==> config.mk <==
export PLATFORM = asap7
export DESIGN_NAME = arith_seq
export DESIGN_NICKNAME = d
export VERILOG_FILES = /design/src/rtl/arith_seq.sv
export SDC_FILE = /design/constraint.sdc
export NUM_CORES = 1
export LEC_CHECK = 0
export ABC_AREA = 1
export BUFFER_PORTS_ARGS = -buffer_cell BUFx2_ASAP7_75t_R
export CAP_MARGIN = 5
export CORE_MARGIN = 2
export CORE_UTILIZATION = 61
export CORNER = TC
export CTS_CLUSTER_DIAMETER = 8
export DETAILED_ROUTE_END_ITERATION = 12
export HOLD_SLACK_MARGIN = 6.0
export MAX_ROUTING_LAYER = M5
export PLACE_DENSITY = 0.87
export SLEW_MARGIN = 20
export SYNTH_ARGS = -nofsm -noshare
export SYNTH_HDL_FRONTEND = slang
export SYNTH_SLANG_ARGS = --single-unit
==> constraint.sdc <==
# times in ps, capacitances in fF
create_clock -name clk -period 430 [get_ports clk]
set_input_delay 0 -clock clk [delete_from_list [all_inputs] [get_ports clk]]
set_output_delay 0 -clock clk [all_outputs]
set_load 3 [all_outputs]
==> src/rtl/arith_seq.sv <==
// arith_seq: arithmetic-unit sequencer for ADD, SUB and MUL.
// It fetches two operands over a req/ack memory handshake, drives the AU
// micro-strobes, and stores the result from AU reg C to addr2.
// Optional build macro ARITH_SEQ_TIMEOUT_EN adds a handshake watchdog
// that gives up after MEM_TIMEOUT cycles without an ack.
module arith_seq #(
  parameter int unsigned MUL_STEPS   = 30,
  parameter int unsigned CNT_W       = 5,
  parameter int unsigned MEM_TIMEOUT = 255
) (
  input  logic       clk,
  input  logic       resetn,
  input  logic       start_i,
  input  logic [1:0] op_i,
  output logic       busy_o,
  output logic       done_o,
  output logic       ovf_o,
  output logic       err_o,
  output logic       mem_rd_req_o,
  output logic       mem_wr_req_o,
  output logic       mem_addr_sel_o,
  input  logic       mem_ack_i,
  input  logic       carry_out_from_au,
  input  logic       reg_c30_from_au,
  output logic       do_mem_to_c_to_au,
  output logic       do_move_c_to_a_to_au,
  output logic       do_move_c_to_b_to_au,
  output logic       do_clear_b_to_au,
  output logic       do_not_b_to_au,
  output logic       do_sum_to_au,
  output logic       do_right_shift_bc_to_au,
  output logic       do_move_b_to_c_to_au
);

  typedef enum logic [3:0] {
    S_IDLE, S_LD1, S_MV_A, S_CLR_B, S_LD2, S_MV_B, S_NOT_B,
    S_SUM, S_M_ADD, S_M_SHR, S_MV_BC, S_ST, S_DONE
  } state_e;

  typedef enum logic [1:0] {
    OP_ADD = 2'b00,
    OP_SUB = 2'b01,
    OP_MUL = 2'b10,
    OP_ILL = 2'b11
  } op_e;

  state_e           state_q, state_d;
  op_e              op_q, op_d;
  logic [CNT_W-1:0] cnt_q, cnt_d;
  logic             ovf_q, ovf_d;
  logic             err_q, err_d;
  logic             cnt_done;

`ifdef ARITH_SEQ_TIMEOUT_EN
  localparam int unsigned WAIT_W = $clog2(MEM_TIMEOUT + 1);
  logic [WAIT_W-1:0] wait_q, wait_d;
`endif

  assign cnt_done = (cnt_q == CNT_W'(MUL_STEPS));

  // State and status registers; synchronous active-low reset.
  always_ff @(posedge clk) begin
    if (!resetn) begin
      state_q <= S_IDLE;
      op_q    <= OP_ADD;
      cnt_q   <= '0;
      ovf_q   <= 1'b0;
      err_q   <= 1'b0;
`ifdef ARITH_SEQ_TIMEOUT_EN
      wait_q  <= '0;
`endif
    end else begin
      state_q <= state_d;
      op_q    <= op_d;
      cnt_q   <= cnt_d;
      ovf_q   <= ovf_d;
      err_q   <= err_d;
`ifdef ARITH_SEQ_TIMEOUT_EN
      wait_q  <= wait_d;
`endif
    end
  end

  // Next-state, step counter and ovf/err status.
  always_comb begin
    state_d = state_q;
    op_d    = op_q;
    cnt_d   = cnt_q;
    ovf_d   = ovf_q;
    err_d   = err_q;
    unique case (state_q)
      S_IDLE: begin
        if (start_i) begin
          op_d  = op_e'(op_i);
          cnt_d = '0;
          ovf_d = 1'b0;
          err_d = (op_e'(op_i) == OP_ILL);
          state_d = (op_e'(op_i) == OP_ILL) ? S_DONE : S_LD1;
        end
      end
      S_LD1:   if (mem_ack_i) state_d = S_MV_A;
      S_MV_A:  state_d = (op_q == OP_MUL) ? S_CLR_B : S_LD2;
      S_CLR_B: state_d = S_LD2;
      S_LD2:   if (mem_ack_i) state_d = (op_q == OP_MUL) ? S_M_ADD : S_MV_B;
      S_MV_B:  state_d = (op_q == OP_SUB) ? S_NOT_B : S_SUM;
      S_NOT_B: state_d = S_SUM;
      S_SUM: begin
        ovf_d   = (op_q == OP_SUB) ? ~carry_out_from_au : carry_out_from_au;
        state_d = S_MV_BC;
      end
      // M_ADD doubles as the loop-exit test: after the last shift it is
      // visited once more with the count at MUL_STEPS and issues no strobe.
      S_M_ADD: begin
        if (cnt_done) begin
          cnt_d   = '0;
          state_d = S_MV_BC;
        end else begin
          state_d = S_M_SHR;
        end
      end
      S_M_SHR: begin
        cnt_d   = cnt_q + 1'b1;
        state_d = S_M_ADD;
      end
      S_MV_BC: state_d = S_ST;
      S_ST:    if (mem_ack_i) state_d = S_DONE;
      S_DONE:  state_d = S_IDLE;
      default: state_d = S_IDLE;
    endcase

`ifdef ARITH_SEQ_TIMEOUT_EN
    // Watchdog overrides the wait states: give up and report an error.
    wait_d = '0;
    if ((state_q == S_LD1 || state_q == S_LD2 || state_q == S_ST) && !mem_ack_i) begin
      if (wait_q == WAIT_W'(MEM_TIMEOUT - 1)) begin
        state_d = S_DONE;
        err_d   = 1'b1;
      end else begin
        wait_d = wait_q + 1'b1;
      end
    end
`endif
  end

  // Handshake, status and AU strobe decode from the current state.
  always_comb begin
    busy_o                  = (state_q != S_IDLE);
    done_o                  = (state_q == S_DONE);
    ovf_o                   = ovf_q;
    err_o                   = err_q;
    mem_rd_req_o            = (state_q == S_LD1) || (state_q == S_LD2);
    mem_wr_req_o            = (state_q == S_ST);
    mem_addr_sel_o          = (state_q == S_LD2) || (state_q == S_ST);
    do_mem_to_c_to_au       = ((state_q == S_LD1) || (state_q == S_LD2)) && mem_ack_i;
    do_move_c_to_a_to_au    = (state_q == S_MV_A);
    do_move_c_to_b_to_au    = (state_q == S_MV_B);
    do_clear_b_to_au        = (state_q == S_CLR_B);
    do_not_b_to_au          = (state_q == S_NOT_B);
    do_sum_to_au            = (state_q == S_SUM) ||
                              ((state_q == S_M_ADD) && reg_c30_from_au && !cnt_done);
    do_right_shift_bc_to_au = (state_q == S_M_SHR);
    do_move_b_to_c_to_au    = (state_q == S_MV_BC);
  end

endmodule
* Yosys cells after proc, flatten, opt, wreduce, memory -nomap -nowiden
Index checks and enable logic that the tools add are counted.
Cells by class: muxes and demuxes 16, equal/unequal tests 21, reductions and logical operators 15, add/sub/neg operators 1, bitwise gates (word level) 1
Operators with widths (count):
- $pmux W4 S12 | 1
- $mux W4 | 6
- $eq A4 B4 Y1 const B | 5
- $eq A4 B3 Y1 const B | 4
- $pmux W5 S3 | 1
- $mux W5 | 2
- $eq A4 B2 Y1 const B | 2
- $ne A2 B2 Y1 const B | 4
- $add A5 B1 Y5 const B | 1
- $eq A5 B5 Y1 const B | 1
- $eq A2 B2 Y1 const B | 2
- $eq A4 B1 Y1 const B | 1
- $logic_not A4 Y1 | 1
- $reduce_and A2 Y1 | 2
- $reduce_and A4 Y1 | 1
- $reduce_bool A4 Y1 | 1
- $logic_and A1 B1 Y1 | 3
- $logic_or A1 B1 Y1 | 3
- $mux W1 | 3
- $mux W3 | 1
- $reduce_and A3 Y1 | 1
- $reduce_bool A3 Y1 | 1
- $eq A2 B1 Y1 const B | 1
- $mux W2 | 1
- other kinds (5) | 5
Word-level totals: bits of input ports 8, output and inout bits 15, bits in registers 13, word-level logic and storage cells 59

* Depth between registers and ports, before layout
Gate-level depths: netlist of run 1.
word-level depth 4, depth in mapped cells 9, mapped depth without buffers 9

* Least setup slack after synthesis of run 1
Ideal clock, no wire load.
path kind register -> register, start register state_q[2], end register state_q[1], library setup time 20.7 ps, cell stages (with the launch flop) 9, setup slack 177.4 ps, arrival 231.9 ps, data required time 409.3 ps, period minus slack after synthesis 252.6 ps, buffers on the path 0, cell sequence DFFHQNx1 -> INVx3 -> NOR2x2 -> NAND2x2 -> NAND3x1 -> AOI21x1 -> INVx4 -> NOR2x1 -> NOR2x1
On the way: cells in the longest elaborated chain, start to end 3, elaborated cells between the ends (all ways) 18, classes of those cells 15 x eq/ne; 1 x mux; 2 x reduce/logical
Ends and longest elaborated chain:
- from (decl) | line 47 | state_e state_q, state_d;
- from (signal assigned) | line 73 | state_q <= state_d;
- $eq A4 B3 Y1 (tied with other cells) | line 91 | unique case (state_q)
- $ne A2 B2 Y1 (no source line) or $ne A2 B1 Y1 (tied branches)
- $reduce_and A4 Y1 (no source line)
Several ways; a longest one is shown, not always the timed one. A chain may end at the register's enable or synchronous reset.

* Worst setup path in the final report of run 1
start register state_q[3], end output port do_sum_to_au
On the way: cells in the longest elaborated chain, start to end 4, elaborated cells between the ends (all ways) 5, classes of those cells 2 x eq/ne; 3 x reduce/logical
Ends and longest elaborated chain:
- $eq A4 B4 Y1 | line 160 | ((state_q == S_M_ADD) && reg_c30_from_au && !cnt_done);
- $logic_and A1 B1 Y1 (2 in series) | line 160
- $logic_or A1 B1 Y1 * | line 159 | do_sum_to_au = (state_q == S_SUM) ||
- to (decl) | line 30 | output logic do_sum_to_au,
Mark *: on every way between the ends. The rest lies on a longest branch, timed or not.

==> impl_results.md, run 1 <==
- Vias/cell: around 5.7
- Cell-by-cell trace of the critical path: INVx4, NAND2x2, NOR2x1, INVx1, NOR2x2, AO21x1, BUFx2
- Post-DP HPWL: a little under 300 um
- Post-synthesis adder-cell area fraction: 0%
- Post-Place Worst Slack: 159 ps
- Max-cap violation count: 0
- Simple-gate share of the synthesized area: about half
- Root buffer cell: BUFx2
- Vias: about 1300
- Fillers: between 100 and 150
- ANT cells: 0
- Seq/Total Area, Yosys: a little over a fifth
- Post-CTS Setup Bufs: 0
- Largest net degree at the start of global routing: 9
- Measured slew at the worst slew-check pin: about 87 ps
- Final WL: ~340 um
- Crit share post-route: about 68%
- Slowest CP cell: DFFHQNx1
- XOR/XNOR Fraction of Synth Area: roughly 1.8%
- Sequential share of power: between 20% and 30%
- Min Clock Period, post-route: 291 ps
- Status: complete, no violations
- Final net count: ~200
- Most instantiated cells after synthesis: NAND2x1 (26), INVx1 (23), NOR2x1 (22)
- Share of cells above drive strength 1: ~35%
- Worst skew pair latency: approximately 43 ps
- Hold EP: op_q[0]
- Setup WS post-layout: around 140 ps
- Post-Syn Nets: 165
- FP Rows: 19
- Worst-path maximum fanout: 7
- FMAX: ~3400 MHz
- DP Cell Count: roughly 210
- CTS H-tree depth: 1
- Cells after synthesis: about 160
- Hold_sp: op_i[0]
- Worst Reg-to-Reg Cells: 8
- Port Buffers: 22
- Worst vdd ir: 8.47 mV
- Final Max Tran Viols: 0
- Die H: about 9.3 um
- Crit-path max cell delay: approximately 90 ps
- Area growth from synthesis to layout: 18.7%
- Ports: 23
- Critical path buffers and inverters: 3
- Crit. path cell count: 7
- CTS tree: done
- Crit path max-delay family: flip-flops
- Clock transition at the registers of the reported paths: between 20 and 30 ps
- Sink Count: 13
- Clk buf depth: 2
- Compound-Gate Fraction of Synth Area: around 18%
- Switch share: 53.7%
- Final Hold Fails: 0
- Reg2Reg Launch Point: state_q[2]
- Core box area: approximately 27 um^2
- Cell taking the most area after synthesis: DFFHQNx1
- Placed Area: 19.7 um^2
- Slew headroom: 72.9%
- Startpoint Class: flip-flop
- Top-area cell type share of the netlist area: roughly 22%
- Hold depth: 4
- Post-synth top flop: DFFHQNx1
- Detailed-route DRC error count: 0
- Gpl congestion: 0.580
- Reg2reg setup slack: about 160 ps
- Die ar.: between 80 and 90 um^2
- Initial DRC count: 12
- Netlist cell types: 22
- Worst setup startpoint: state_q[3]
- Int Pwr: between 100 and 150 uW
- Finish-stage setup viols: 0
- Clk pwr share: 10.3%
- Kind of critical path: flip-flop to primary output
- CTS Buf Count: 3
- Total negative slack: 0 ps
- Design area: roughly 21 um^2
- PwrDens: around 14000 nW/um^2
- Starting density of the core: between 60 and 70%
- DR WL/cell: 1.54 um
- First-pass GRT wire length: 581 um
- Vias in the first global route: 1316
- TritonRoute pass-1 iters: 2
- NetSw: roughly 160 uW
- Hold WC Path Type: input port to flip-flop
- ANT nets after route: 0
- Worst hold slack: approximately 11 ps
- Remaining Overflow, GRT: 0
- Leak Pwr: ~17 nW
- Combinational share of power: between 60% and 70%
- Reg2reg end: state_q[1]
- Die W: 9.33 um
- Post-layout util: between 70% and 80%
- Req. time, crit path: 430 ps
- Post-Syn Area: about 17 um^2
- Synth Area per Inst: ~0.11 um^2
- FFs w/ async S/R, synth: 0%
- Skew final: around 3.3 ps
- Power Total: about 290 uW
- Largest family of logic cells by synthesized area: simple AND/OR/NAND/NOR gates
- Ys Warns: 1
- Count leader, synth: NAND2x1
- RSZ-0062 raised after global routing: false
- Fin cells: 224
- CP arrival: 291 ps
- Seq cells post-synth: 13
- GRT Total Usage: under 10%
- Area contributors post-synth: DFFHQNx1 (22%), NAND2x1 (13%), NOR2x1 (11%), NOR2x2 (6.7%), OAI21x1 (6.1%)
- Critical Path Sink Type: primary output
-- power groups by stage --
stage	Combinational (mW)	Clock (mW)	Sequential, mW
global route	0.203	0.0306	0.0677
detailed placement	0.192	0	0.0687
global placement	0.188	0	0.0682
floorplan	0.176	0	0.0620
CTS	0.194	0.0293	0.0671
finish	0.193	0.0297	0.0670
-- flip-flops by register name, summed over array words and instances (netlist names) --
register	cells
cnt_q	5
err_o	1
op_q	2
ovf_o	1
state_q	4
-- layout by cell type, fill, tap and decap left out, types with 6 or more instances in the layout --
cell and count:
NOR2x1 22, INVx1 23, NAND2x1 26, DFFHQNx1 13
AOI21x1 7, OA21x2 7, BUFx2 31, AND2x2 6
NOR2x2 8, AO21x1 6, OAI21x1 9
-- worst min-delay path, stage by stage --
cell and delay [ps]:
BUFx2 15, BUFx2 18, OA21x2 22, OA21x2 15
-- how the worst max path moves through the flow --
stage | slack, ps | endpoint
4_1_cts | 139 | do_sum_to_au
3_5_place_dp | 159 | state_q[1]
5_1_grt | 126 | do_sum_to_au
3_3_place_gp | 162 | state_q[1]
6_report | 139 | do_sum_to_au
2_1_floorplan | 177 | state_q[1]
-- layout make-up --
cell class,instances,area (um^2),area share [%]
multi-input cells,112,11.8,57.2
well taps,38,1.11,5.38
inverters,29,1.44,7.01
flip-flops and latches,13,3.79,18.4
clock buffers,4,0.423,2.05
repair buffers,28,2.04,9.91
-- routing by layer --
layer	wire, um	global-route usage, %	share of wire [%]
M7	0	-	0
M3	176	11.0	51
M5	8	1.03	2.3
M2	125	10.0	36
M6	0	-	0
M4	33	2.17	9.6
-- kinds of logic (layout without fill, tap and decap cells) --
kind of cell,count (synthesis),in the layout
and+or+nand+nor,81,81
buffers and inverters,32,61
AOI/OAI and AO/OA,29,29
DFF,13,13
xor gates and xnor gates,2,2
-- what timing repair did --
item | in CTS | in global routing
hold endpoints to repair | 8 | 0
hold buffers | 6 | 0
resized for setup | 0 | 0
Power figures use the tool's default switching activity.
==> run 2, diff against run 1 <==
--- a/config.mk
+++ b/config.mk
@@ -9,13 +9,13 @@
 export BUFFER_PORTS_ARGS = -buffer_cell BUFx2_ASAP7_75t_R
 export CAP_MARGIN = 5
 export CORE_MARGIN = 2
-export CORE_UTILIZATION = 61
+export CORE_UTILIZATION = 56
 export CORNER = TC
 export CTS_CLUSTER_DIAMETER = 8
 export DETAILED_ROUTE_END_ITERATION = 12
 export HOLD_SLACK_MARGIN = 6.0
 export MAX_ROUTING_LAYER = M5
-export PLACE_DENSITY = 0.87
+export PLACE_DENSITY = 0.81
 export SLEW_MARGIN = 20
 export SYNTH_ARGS = -nofsm -noshare
 export SYNTH_HDL_FRONTEND = slang
==> constraint.sdc (replaced) <==
# times in ps, capacitances in fF
create_clock -name clk -period 287 [get_ports clk]
set_input_delay 0 -clock clk [delete_from_list [all_inputs] [get_ports clk]]
set_output_delay 0 -clock clk [all_outputs]
set_load 3 [all_outputs]
==> impl_results.md, run 2 (synthesized netlist as in run 1, its figures left out) <==
- Fillers: 151 (+7.9%)
- FP Rows: 20 (+1)
- Ports: 23 (unchanged)
- Post-DP HPWL: 278 um (-4.0%)
- Leak Pwr: 18.6 nW (+6.8%)
- Setup WS post-layout: 11.1 ps (-128 ps)
- ANT nets after route: 0 (unchanged)
- Core box area: 29.7 um^2 (+11%)
- Die H: 9.57 um (+2.5%)
- Crit share post-route: 96.1%
- Hold depth: 4 (unchanged)
- Sequential Area: 3.85 um^2 (+1.5%)
- Max-cap violation count: 0 (unchanged)
- Slew headroom: 77.7% (+4.8 points)
- Clock transition at the registers of the reported paths: 27 ps (about the same)
- Multi-input combinational cell area: 11.8 um^2 (unchanged)
- Hold EP: op_q[0]
- Starting density of the core: 58.3% (-6.2 points)
- Die ar.: 91.5 um^2 (+5.1%)
- Worst vdd ir: 13.6 mV (+61%)
- Largest register FFs: 5 (unchanged)
- Finish-stage setup viols: 0 (unchanged)
- Kind of critical path: flip-flop to primary output
- Die W: 9.57 um (+2.5%)
- Cell-by-cell trace of the critical path: NAND2x2, NOR2x1, INVx1, NOR2x2, BUFx3, AO21x1, BUFx2
- Final Max Tran Viols: 0 (unchanged)
- Routed length on M2: 129 um (+3.2%)
- Top reg by flops: cnt_q
- Root buffer cell: BUFx2
- First-pass GRT wire length: 561 um (-3.4%)
- Post-Place Worst Slack: 18.3 ps (-141 ps)
- ANT cells: 0 (unchanged)
- Sink Count: 13 (unchanged)
- RSZ-0062 raised after global routing: false
- CTS tree: done
- Share of cells above drive strength 1: 39.6% (+4.1 points)
- Regs by FF count: cnt_q (5), state_q (4), op_q (2)
- Worst-path maximum fanout: 6 (-1)
- Reg2reg end: state_q[1]
- Port Buffers: 22 (unchanged)
- CTS Buf Count: 3 (unchanged)
- CP arrival: 276 ps (-15 ps)
- Min Clock Period, post-route: approximately 280 ps
- Crit-path max cell delay: 78 ps (-10 ps)
- Remaining Overflow, GRT: 0 (unchanged)
- Initial DRC count: 11 (-1)
- Clk buf depth: 2 (unchanged)
- Post-layout util: 71.4% (-5.2 points)
- Status: complete, no violations
- GRT Total Usage: 6.21% (-0.35 points)
- Worst skew pair latency: 43 ps (about the same)
- Final WL: 330 um (-4.1%)
- Largest net degree at the start of global routing: 9 (unchanged)
- Reg2Reg Launch Point: state_q[1]
- Final Hold Fails: 0 (unchanged)
- Detailed-route DRC error count: 0 (unchanged)
- Commonest non-fill, non-tap cell in the layout: BUFx2
- Vias/cell: 5.67 (-0.81%)
- Hold WC Path Type: input port to flip-flop
- Skew final: 3.47 ps (+0.179 ps)
- CTS H-tree depth: 1 (unchanged)
- Req. time, crit path: 287 ps (-143 ps)
- Reg2reg setup slack: 25 ps (-135 ps)
- Slowest CP cell: DFFHQNx2
- Area growth from synthesis to layout: 22.4%
- Hold_sp: op_i[0]
- Commonest non-fill, non-tap cells in the layout: BUFx2 (30), NAND2x1 (26), INVx1 (23)
- Final net count: 201 (+3.1%)
- Measured slew at the worst slew-check pin: 71.3 ps (-15.4 ps)
- Critical Path Sink Type: primary output
- TritonRoute pass-1 iters: 2 (unchanged)
- M3 wire length: 158 um (-10%)
- Vias: 1315 (+2.7%)
- M4 routed WL: 31 um (-6.1%)
- DR WL/cell: 1.42 um (-7.4%)
- Gpl congestion: 0.592 (+2.0%)
- Startpoint Class: flip-flop
- Worst Reg-to-Reg Cells: 9 (+1)
- Worst hold slack: 9.21 ps (-1.39 ps)
- Power Total: 453 uW (+56%)
- Vias in the first global route: 1295 (-1.6%)
- FMAX: roughly 3600 MHz
- PwrDens: 21300 nW/um^2 (+51%)
- Total negative slack: 0 ps (unchanged)
run 2: cell types whose count changed in the layout (fill, tap and decap cells not counted):
cell	before	now
DFFHQNx1	13	9
DFFHQNx2	0	4
BUFx3	0	7
BUFx2	31	30
run 2: metal layers:
metal	global-route usage (%)	part of all wire, %	vias to the layer above
M5	1.61	3.3	0
M1	-	-	551
M4	2.13	9.4	15
M2	10.2	39	693
M7	-	0	-
M3	9.27	48	56
M6	-	0	0
run 2: what timing repair did:
action | in CTS | in global routing
setup endpoints to repair | 1 | 1
setup buffers | 2 | 4
pin swaps | 0 | 0
resized for setup | 4 | 0
hold buffers | 5 | 0
endpoints found under the hold margin | 8 | 0
run 2: layout make-up:
type                    count  area share, %
multi-input cells         112           55.5
flip-flops and latches     13           18.1
repair buffers             34           12.1
inverters                  29           6.79
well taps                  40           5.49
clock buffers               4           1.99
run 2: power by group:
group          internal, mW  total [mW]  switching (mW)  leakage [nW]
clock                0.0253      0.0442          0.0189         0.512
combinational         0.114       0.317           0.203          15.0
sequential           0.0777      0.0918          0.0141          3.10
total                 0.217       0.453           0.236          18.6
run 2: worst max path at each step:
stage / startpoint / endpoint / cells past startpoint
2_1_floorplan: state_q[2] / state_q[1] / 8
3_3_place_gp: state_q[2] / state_q[3] / 8
3_5_place_dp: state_q[2] / state_q[1] / 8
4_1_cts: state_q[0] / do_sum_to_au / 7
5_1_grt: cnt_q[1] / do_sum_to_au / 7
6_report: state_q[1] / do_sum_to_au / 7
run 2: per-stage QoR:
stage / area (um^2) / cells
after floorplan: 17.4 / 157
after global placement: 19.9 / 217
after detailed placement: 19.9 / 217
after CTS: 20.9 / 228
after global routing: 21.2 / 232
final: 21.2 / 232
run 2: critical path, delay by kind of cell (launching register included):
kind | cells | cell delay (ps)
AO/OA/AOI/OAI | 1 | 24
buffers and inverters | 3 | 70
AND/OR/NAND/NOR | 3 | 59
flip-flops | 1 | 78
==> run 3, diff against run 2 <==
--- a/config.mk
+++ b/config.mk
@@ -14,7 +14,6 @@
 export CTS_CLUSTER_DIAMETER = 8
 export DETAILED_ROUTE_END_ITERATION = 12
 export HOLD_SLACK_MARGIN = 6.0
-export MAX_ROUTING_LAYER = M5
 export PLACE_DENSITY = 0.81
 export SLEW_MARGIN = 20
 export SYNTH_ARGS = -nofsm -noshare
==> impl_results.md, run 3 (synthesized netlist as in run 1, its figures left out) <==
- CTS H-tree depth: 1 (unchanged)
- Total negative slack: 0 ps (unchanged)
- Crit-path max cell delay: 65 ps (-13 ps)
- Hold_sp: op_i[1]
- Die ar.: 91.5 um^2 (unchanged)
- Vias in the first global route: 1284 (-0.85%)
- CTS Buf Count: 3 (unchanged)
- DR WL/cell: 1.45 um (+1.7%)
- Commonest non-fill, non-tap cells in the layout: BUFx2 (31), NAND2x1 (26), INVx1 (23)
- Die W: 9.57 um (unchanged)
- GRT Total Usage: 4.76% (-1.5 points)
- CP arrival: 270 ps (-6 ps)
- Power Total: 446 uW (-1.5%)
- Remaining Overflow, GRT: 0 (unchanged)
- Vias/cell: 5.46 (-3.6%)
- Initial DRC count: 49 (+38)
- CTS tree: done
- Final Max Tran Viols: 0 (unchanged)
- Fin cells: 231 (-0.43%)
- First-pass GRT wire length: 564 um (+0.53%)
- Ports: 23 (unchanged)
- Gpl congestion: 0.547 (-7.6%)
- Startpoint Class: flip-flop
- Skew final: 4.77 ps (+1.30 ps)
- FP Rows: 20 (unchanged)
- Largest register FFs: 5 (unchanged)
- Leak Pwr: 18.3 nW (-1.3%)
- ANT nets after route: 0 (unchanged)
- Root buffer cell: BUFx2
- Worst vdd ir: 12.9 mV (-5.1%)
- Reg2Reg Launch Point: state_q[0]
- Req. time, crit path: 287 ps (about the same)
- Top reg by flops: cnt_q
- Slew headroom: 78.1% (+0.35 points)
- Worst-path maximum fanout: 6 (unchanged)
- Slowest CP cell: DFFHQNx1
- Area growth from synthesis to layout: 21.9%
- PwrDens: 21100 nW/um^2 (-0.98%)
- Cell-by-cell trace of the critical path: INVx1, NAND2x1, NOR2x1, NOR2x2, BUFx3, AO21x1, BUFx2
- Status: complete, no violations
- Post-DP HPWL: 276 um (-0.50%)
- Detailed-route DRC error count: 0 (unchanged)
- ANT cells: 0 (unchanged)
- TritonRoute pass-1 iters: 4 (+2)
- Multi-input combinational cell area: 11.8 um^2 (unchanged)
- Clk buf depth: 2 (unchanged)
- Crit share post-route: 94.0% (-2.1 points)
- Clock transition at the registers of the reported paths: 28 ps (about the same)
- Vias: 1262 (-4.0%)
- Commonest non-fill, non-tap cell in the layout: BUFx2
- Critical path buffers and inverters: 3 (unchanged)
- Worst skew pair latency: 43 ps (about the same)
- DP Cell Count: 217 (unchanged)
- Starting density of the core: 58.3% (unchanged)
- Largest net degree at the start of global routing: 9 (unchanged)
- Port Buffers: 22 (unchanged)
- Hold WC Path Type: input port to flip-flop
- Crit path max-delay family: buffers and inverters
- Fillers: 158 (+4.6%)
- FMAX: 3700 MHz (+2.2%)
- Sequential Area: 3.85 um^2 (unchanged)
- Reg2reg setup slack: 29 ps (+3 ps)
- Final net count: 200 (-0.50%)
- Critical Path Sink Type: primary output
- Regs by FF count: cnt_q (5), state_q (4), op_q (2)
- Sink Count: 13 (unchanged)
- Finish-stage setup viols: 0 (unchanged)
- Kind of critical path: flip-flop to primary output
- RSZ-0062 raised after global routing: false
- Core box area: 29.7 um^2 (unchanged)
- Max-cap violation count: 0 (unchanged)
- Min Clock Period, post-route: 270 ps (-5.99 ps)
- Final Hold Fails: 0 (unchanged)
- Share of cells above drive strength 1: 39.3% (-0.32 points)
- Die H: 9.57 um (unchanged)
- Measured slew at the worst slew-check pin: 70.1 ps (-1.13 ps)
- Final WL: 334 um (+1.2%)
- Worst setup startpoint: cnt_q[1]
[run 3: worst paths after layout]
check | to | cells after the start
setup / recovery | do_sum_to_au | 7
hold / removal | op_q[1] | 4
setup reg to reg | state_q[3] | 8
hold reg to reg | err_o | 2
[run 3: power by group]
part | internal (mW) | switching (mW) | total (mW)
Clock | 0.0253 | 0.0185 | 0.0438
Combinational | 0.110 | 0.203 | 0.313
Sequential | 0.0777 | 0.0121 | 0.0898
Total | 0.213 | 0.233 | 0.446
[run 3: layout make-up]
cell class	count	area share, %
inverters	29	6.83
multi-input cells	112	55.7
clock buffers	4	2.00
flip-flops and latches	13	18.2
well taps	40	5.52
repair buffers	33	11.7
[run 3: stage by stage]
stage | hold WS [ps] | instance area [um^2] | utilization [%] | setup slack (ps)
finish | 8.80 | 21.1 | 71.1 | 17.1
global route | 6.99 | 21.1 | 71.1 | 7.36
CTS | 7.94 | 20.9 | 70.4 | 0.664
detailed placement | 37.0 | 19.9 | 66.8 | 17.2
global placement | 36.2 | 19.9 | 66.8 | 23.1
floorplan | 25.1 | 17.4 | - | 34.4
[run 3: layer usage]
metal / global-route usage [%] / wire, um / vias to the layer above
M7: 0 / 0 / -
M6: 0 / 0 / 0
M5: 1.47 / 13 / 0
M4: 2.45 / 37 / 18
M3: 9.30 / 165 / 61
M2: 9.90 / 117 / 634
M1: - / - / 549
[run 3: timing repair]
action / CTS / global route
hold buffers: 6 / 0
gates resized for setup: 2 / 2
endpoints found under the setup margin: 1 / 1
setup buffers: 2 / 2
endpoints found under the hold margin: 8 / 0
[run 3: worst reg2reg max path: cells and delay by family, from the launching register on]
family	cells	stage delay, ps
AND/OR/NAND/NOR	5	96
flip-flops	1	73
buffers and inverters	2	52
AO/OA/AOI/OAI	1	27
